<file path="src/rtl/spike_pkg.sv">
// Shared sizes and FSM state encoding for the spike encoder.
// The arbitrator imports NUM_SPIKES from here as well.
package spike_pkg;

   localparam int unsigned SAMPLE_W   = 12;
   localparam int unsigned NUM_CH     = 3;
   localparam int unsigned NUM_SPIKES = 2 * NUM_CH;

   typedef enum logic [1:0] {
      IDLE   = 2'd0,
      ENCODE = 2'd1,
      HALT   = 2'd2
   } state_t;

endpackage

</file>
<file path="src/rtl/spike_enc_channel.sv">
// One level-crossing channel: reference tracker, per-sample step cap, up/down decision.
// Optional refractory blocking is compiled in with SPIKE_ENC_REFRACT_EN.
module spike_enc_channel
   import spike_pkg::*;
#(
   parameter int unsigned TH        = 16,
   parameter int unsigned MAX_STEPS = 8,
   parameter int unsigned REFRACT   = 1
) (
   input  logic                clk,
   input  logic                resetn,
   input  logic                start,
   input  logic                enable,
   input  logic [SAMPLE_W-1:0] sample,
   output logic                up_c,
   output logic                down_c,
   output logic                blocked_c
);

   localparam int unsigned STEP_W = $clog2(MAX_STEPS + 1);
   localparam logic signed [SAMPLE_W:0] TH_S = (SAMPLE_W + 1)'(TH);

   logic [SAMPLE_W-1:0]      ref_q;
   logic [STEP_W-1:0]        steps_q;
   logic signed [SAMPLE_W:0] diff_c;
   logic                     capped_c;

   // Reference never passes the sample, so the 13-bit difference cannot overflow.
   assign diff_c   = $signed({sample[SAMPLE_W-1], sample}) - $signed({ref_q[SAMPLE_W-1], ref_q});
   assign capped_c = (steps_q == STEP_W'(MAX_STEPS));
   assign up_c     = enable && !capped_c && !blocked_c && (diff_c >= TH_S);
   assign down_c   = enable && !capped_c && !blocked_c && (diff_c <= -TH_S);

   always_ff @(posedge clk) begin
      if (resetn) begin
         ref_q   <= '0;
         steps_q <= '0;
      end else if (start) begin
         steps_q <= '0;
      end else if (up_c) begin
         ref_q   <= ref_q + SAMPLE_W'(TH);
         steps_q <= steps_q + STEP_W'(1);
      end else if (down_c) begin
         ref_q   <= ref_q - SAMPLE_W'(TH);
         steps_q <= steps_q + STEP_W'(1);
      end
   end

`ifdef SPIKE_ENC_REFRACT_EN
   localparam int unsigned RF_W = (REFRACT > 0) ? $clog2(REFRACT + 1) : 1;

   logic [RF_W-1:0] rf_q;

   assign blocked_c = (rf_q != '0);

   // Reload on every spike, then count down; a blocked channel holds the FSM in ENCODE.
   always_ff @(posedge clk) begin
      if (resetn) begin
         rf_q <= '0;
      end else if (up_c || down_c) begin
         rf_q <= RF_W'(REFRACT);
      end else if (rf_q != '0) begin
         rf_q <= rf_q - RF_W'(1);
      end
   end
`else
   assign blocked_c = 1'b0;
`endif

endmodule

</file>
<file path="src/rtl/spike_encoder.sv">
// Three-channel level-crossing ECG spike encoder with IDLE/ENCODE/HALT control.
// Define SPIKE_ENC_REFRACT_EN to add per-channel refractory blocking.
module spike_encoder
   import spike_pkg::*;
#(
   parameter int unsigned TH0       = 16,
   parameter int unsigned TH1       = 64,
   parameter int unsigned TH2       = 256,
   parameter int unsigned MAX_STEPS = 8,
   parameter int unsigned REFRACT   = 1
) (
   input  logic                  clk,
   input  logic                  resetn,
   input  logic [SAMPLE_W-1:0]   sample_in,
   input  logic                  sample_valid,
   output logic                  sample_ready,
   input  logic                  stop_in,
   output logic [NUM_SPIKES-1:0] spikes_out,
   output logic                  busy
);

   state_t                  state_q, state_d;
   logic [SAMPLE_W-1:0]     sample_q;
   logic [NUM_SPIKES-1:0]   spikes_q, spikes_d;
   logic                    ready_q, busy_q;
   logic                    accept_c, encode_c;
   logic [NUM_CH-1:0]       up_c, down_c, blocked_c;

   // stop_in wins over a simultaneous acceptance and freezes the channels.
   assign accept_c = (state_q == IDLE) && sample_valid && !stop_in;
   assign encode_c = (state_q == ENCODE) && !stop_in;

   for (genvar i = 0; i < NUM_CH; i++) begin : g_ch
      localparam int unsigned TH = (i == 0) ? TH0 : (i == 1) ? TH1 : TH2;

      spike_enc_channel #(
         .TH        (TH),
         .MAX_STEPS (MAX_STEPS),
         .REFRACT   (REFRACT)
      ) u_ch (
         .clk       (clk),
         .resetn    (resetn),
         .start     (accept_c),
         .enable    (encode_c),
         .sample    (sample_q),
         .up_c      (up_c[i]),
         .down_c    (down_c[i]),
         .blocked_c (blocked_c[i])
      );
   end

   always_comb begin
      state_d  = state_q;
      spikes_d = '0;
      case (state_q)
         IDLE: begin
            if (stop_in) begin
               state_d = HALT;
            end else if (sample_valid) begin
               state_d = ENCODE;
            end
         end
         ENCODE: begin
            if (stop_in) begin
               state_d = HALT;
            end else begin
               for (int i = 0; i < int'(NUM_CH); i++) begin
                  spikes_d[2*i]   = up_c[i];
                  spikes_d[2*i+1] = down_c[i];
               end
               if (!(|up_c) && !(|down_c) && !(|blocked_c)) begin
                  state_d = IDLE;
               end
            end
         end
         HALT:    state_d = HALT;
         default: state_d = IDLE;
      endcase
   end

   always_ff @(posedge clk) begin
      if (resetn) begin
         state_q  <= IDLE;
         sample_q <= '0;
         spikes_q <= '0;
         ready_q  <= 1'b1;
         busy_q   <= 1'b0;
      end else begin
         state_q  <= state_d;
         spikes_q <= spikes_d;
         ready_q  <= (state_d == IDLE);
         busy_q   <= (state_d == ENCODE);
         if (accept_c) begin
            sample_q <= sample_in;
         end
      end
   end

   assign spikes_out   = spikes_q;
   assign sample_ready = ready_q;
   assign busy         = busy_q;

endmodule

</file>
<file path="config.mk">
export PLATFORM = asap7
export DESIGN_NAME = spike_encoder
export DESIGN_NICKNAME = d
export VERILOG_FILES = /design/src/rtl/spike_pkg.sv /design/src/rtl/spike_enc_channel.sv /design/src/rtl/spike_encoder.sv
export SDC_FILE = /design/constraint.sdc
export NUM_CORES = 1
export LEC_CHECK = 0
export ABC_AREA = 1
export BUFFER_PORTS_ARGS = -buffer_cell BUFx2_ASAP7_75t_R
export CAP_MARGIN = 40
export CORE_MARGIN = 1
export CORE_UTILIZATION = 30
export CORNER = BC
export CTS_BUF_LIST = BUFx4_ASAP7_75t_R BUFx8_ASAP7_75t_R
export DETAILED_ROUTE_END_ITERATION = 16
export PLACE_DENSITY = 0.55
export SLEW_MARGIN = 0
export SYNTH_ARGS = -nofsm -noshare
export SYNTH_HDL_FRONTEND = slang
export SYNTH_SLANG_ARGS = --single-unit
</file>
<file path="constraint.sdc">
# times in ps, capacitances in fF
create_clock -name clk -period 436 [get_ports clk]
set_input_delay 21.8 -clock clk [delete_from_list [all_inputs] [get_ports clk]]
set_output_delay 21.8 -clock clk [all_outputs]
set_load 0.5 [all_outputs]
</file>
==> results.py <==
metrics = {
    "outcome": {
        "status": "complete, no violations",
    },
    "sta": {
        "final_max_slew_viol_count": 0,
        "setup-violations-final": 0,
        "hold_violations": 0,
        "clock_skew_ps": 3.33,
        "relSlewSlack_pct": 71.5,
        "min_period_ps": 428,
        "worstMarginPinSlew_ps": 91.3,
        "fin_crit_sh_pct": 98.2,
        "rsz0062_at_grt": "yes",
        "fmax_mhz": 2340,
    },
    "logic_synthesis": {
        "synth_seq_cells": 51,
        "yosys_warnings": 1,
        "synthDistinctLibCells": 37,
        "synth.net_count": 469,
        "synth_top_area_cell": "DFFHQNx1",
        "syn_avg_cell_area_sq_um": 0.121,
        "synth_top_area_share_pct": 27.8,
        "syn_inst": 440,
        "synth_area_sq_um": 53.5,
        "synth.most_common_cell": "INVx1",
        "async_reset_ff_share_pct": 0,
        "synth-seq-area-share_pct": 27.8,
        "synth_flop_cell": "DFFHQNx1",
        "synth_common_cells": "INVx1, DFFHQNx1, OA21x2, NOR2x1, NAND2x1",
        "synth.area.top_cells": "DFFHQNx1, OA21x2, XOR2x2, INVx1, NOR2x1",
    },
    "global_route": {
        "overflow": 0,
        "grt_use_m3_pct": 10.2,
        "grt_max_degree": 18,
        "grt.m2_usage_pct": 13.3,
        "grt_use_m4_pct": 1.33,
        "grt_usage_pct": 5.35,
        "grt.busiest_layer": "M2",
        "grt_pass1_wl_um": 1600,
        "grt_pass1_vias": 3403,
    },
    "layout": {
        "drive_above_1_share_pct": 38.9,
        "nets": 529,
        "antenna_cells": 0,
        "fin_util_pct": 34.8,
        "fin_cells": 599,
        "area_delta_synth_final_pct": 14.3,
    },
    "placed_design": {
        "dp_cells": 562,
        "globalplace.congestion": 0.538,
        "hpwl_um": 781,
        "port_buffers": 23,
    },
    "cts": {
        "cts.clk_slew.worst_paths_ps": 23,
        "root_buffer": "BUFx4",
        "clockBufferDepth": 2,
        "tritoncts": "done",
        "htreeDepth": 2,
        "cts.sinks": 51,
        "cts_buffers": 5,
        "insertion_delay_ps": 46,
    },
    "floorplanning": {
        "start_util_pct": 30.4,
        "top_level_ports": 24,
        "rows": 49,
        "coreArea_sq_um": 176,
        "fp.dieH_um": 15.3,
        "dieArea_sq_um": 236,
        "die_w_um": 15.3,
    },
    "route": {
        "antenna_left": 0,
        "avgViaCountPerCell": 5.91,
        "drc_errors": 0,
        "wl_per_cell_um": 1.64,
        "wl_um": 984,
        "vias": 3543,
        "first_pass_iters": 3,
        "drt_iter0_markers": 27,
    },
    "worst_setup_path": {
        "worstReg2RegStart": "sample_q[8]",
        "cp_max_fo": 4,
        "crit_path_end_kind": "flip-flop",
        "arrival_ps": 466,
        "cp.required_ps": 474,
        "setup.worst_path.class": "reg -> reg",
        "start_kind": "flip-flop",
        "rr_endpoint": "g_ch[1].u_ch.ref_q[11]",
        "r2r_slack_ps": 8,
        "rr_worst_depth": 23,
    },
    "pwr": {
        "p_comb_share_pct": 53.0,
        "seqPwrFrac_pct": 32.3,
        "p_sw_uw": 267,
        "p_clk_share_pct": 14.7,
        "leakagePower_uw": 0.0411,
        "irDropWorstVdd_v": 0.00243,
        "p_int_uw": 408,
        "cellPowerDensity_nw_per_um2": 11100,
        "swShare_pct": 39.6,
    },
    "min_path": {
        "min_from": "sample_in[8]",
        "hold_path_end": "sample_q[8]",
        "hp-class": "in -> reg",
        "hold_depth": 3,
    },
    "flow_run": {
        "maxCapViolations": 0,
    },
}
power groups by stage:
stage	sequential, uW	clock (uW)	combinational (uW)
final	218	99.2	358
after detailed placement	226	0	341
after CTS	219	104	346
after global routing	220	109	374
after global placement	226	0	340
after floorplan	220	0	315
kinds of logic (layout without fill, tap and decap cells):
group	after synthesis	count (layout)	share of synthesized area [%]
compound gates	110	110	21.8
xor+xnor	36	36	10.9
fa+ha+maj	14	14	5.21
buf+inv	99	160	10.1
flops	51	51	27.8
simple gates	130	130	24.1
cells in the final DEF, fill, tap and decap left out, drive strengths merged:
cell / Yosys / final
INV: 85 / 88
OR2: 1 / 1
AO21: 18 / 18
OAI21: 19 / 19
AND2: 13 / 13
AND4: 3 / 3
XOR2: 28 / 28
OR3: 2 / 2
OA22: 1 / 1
FA: 13 / 13
AND3: 20 / 20
NAND2: 35 / 35
NOR3: 4 / 4
DFFHQN: 51 / 51
MAJ: 1 / 1
OA211: 3 / 3
OA21: 48 / 48
AND5: 1 / 1
AO221: 1 / 1
AOI21: 20 / 20
NAND3: 8 / 8
NOR2: 36 / 36
BUF: 14 / 72
OR4: 7 / 7
XNOR2: 8 / 8
stage by stage:
stage / TNS [ps] / power, uW / hold WS [ps] / setup slack [ps] / instance area [sq um]
after CTS: 0 / 669 / 0.000250 / 0.966 / 60.4
after global placement: 0 / 566 / 39.1 / 1.64 / 57.8
final: 0 / 675 / 2.89 / 7.97 / 61.1
after global routing: -7.12 / 703 / 0.245 / -6.75 / 61.1
after floorplan: -2.49 / 536 / 27.4 / -2.49 / 53.5
after detailed placement: -1.68 / 566 / 39.0 / -1.68 / 58.0
how the worst max path moves through the flow:
| stage | from | endpoint | cells past startpoint | slack [ps] |
|---|---|---|---|---|
| floorplan | sample_q[8] | g_ch[1].u_ch.ref_q[10] | 22 | -2 |
| global placement | g_ch[1].u_ch.ref_q[8] | g_ch[1].u_ch.ref_q[11] | 23 | 2 |
| detailed placement | g_ch[1].u_ch.ref_q[8] | g_ch[1].u_ch.ref_q[11] | 23 | -2 |
| CTS | g_ch[1].u_ch.ref_q[8] | g_ch[1].u_ch.ref_q[11] | 23 | 1 |
| global route | g_ch[1].u_ch.ref_q[8] | g_ch[1].u_ch.ref_q[11] | 23 | -7 |
| finish | sample_q[8] | g_ch[1].u_ch.ref_q[11] | 23 | 8 |
per-layer routing:
layer / wire [um] / up-vias
M1: - / 1480
M2: 458 / 1934
M3: 446 / 118
M4: 63 / 11
M5: 16 / 0
M6: 0 / 0
M7: 0 / -
what timing repair did:
action / CTS / global route
hold buffers: 20 / 4
pin swaps: 0 / 7
hold endpoints to repair: 15 / 4
resized for setup: 0 / 1
setup endpoints to repair: 1 / 8
setup buffers: 1 / 4
final cells by class:
cell class / instances / area (sq um)
fill: 843 / 115
multi-input combinational: 290 / 33.3
sequential: 51 / 14.9
timing repair buffer: 67 / 5.29
inverter: 85 / 4.01
tap: 98 / 2.86
clock buffer: 5 / 0.510
clock inverter: 3 / 0.292
state kept, by name (all words and copies together) (netlist names):
| register | count |
|---|---|
| g_ch.u_ch.steps_q | 12 |
| spikes_out | 6 |
| g_ch.u_ch.ref_q | 18 |
| sample_ready | 1 |
| state_q | 1 |
| sample_q | 12 |
| busy | 1 |
worst max-delay path, stage by stage (launching register included):
cell and delay (ps):
DFFHQNx2 53, INVx3 9, NAND2x2 10, AND2x2 18, INVx2 6, NOR2x1 7
OA21x2 17, AO21x2 16, AO221x1 17, OA21x2 18, FAx1 49, AND3x1 26
AND3x4 22, NOR3x2 10, INVx3 10, FAx1 13, INVx1 13, FAx1 24
BUFx3 22, NOR2x1 7, AO21x1 16, OAI21x1 11, AND2x2 17, NOR2x1 7
Note: power is estimated with default switching activity, not from simulation.
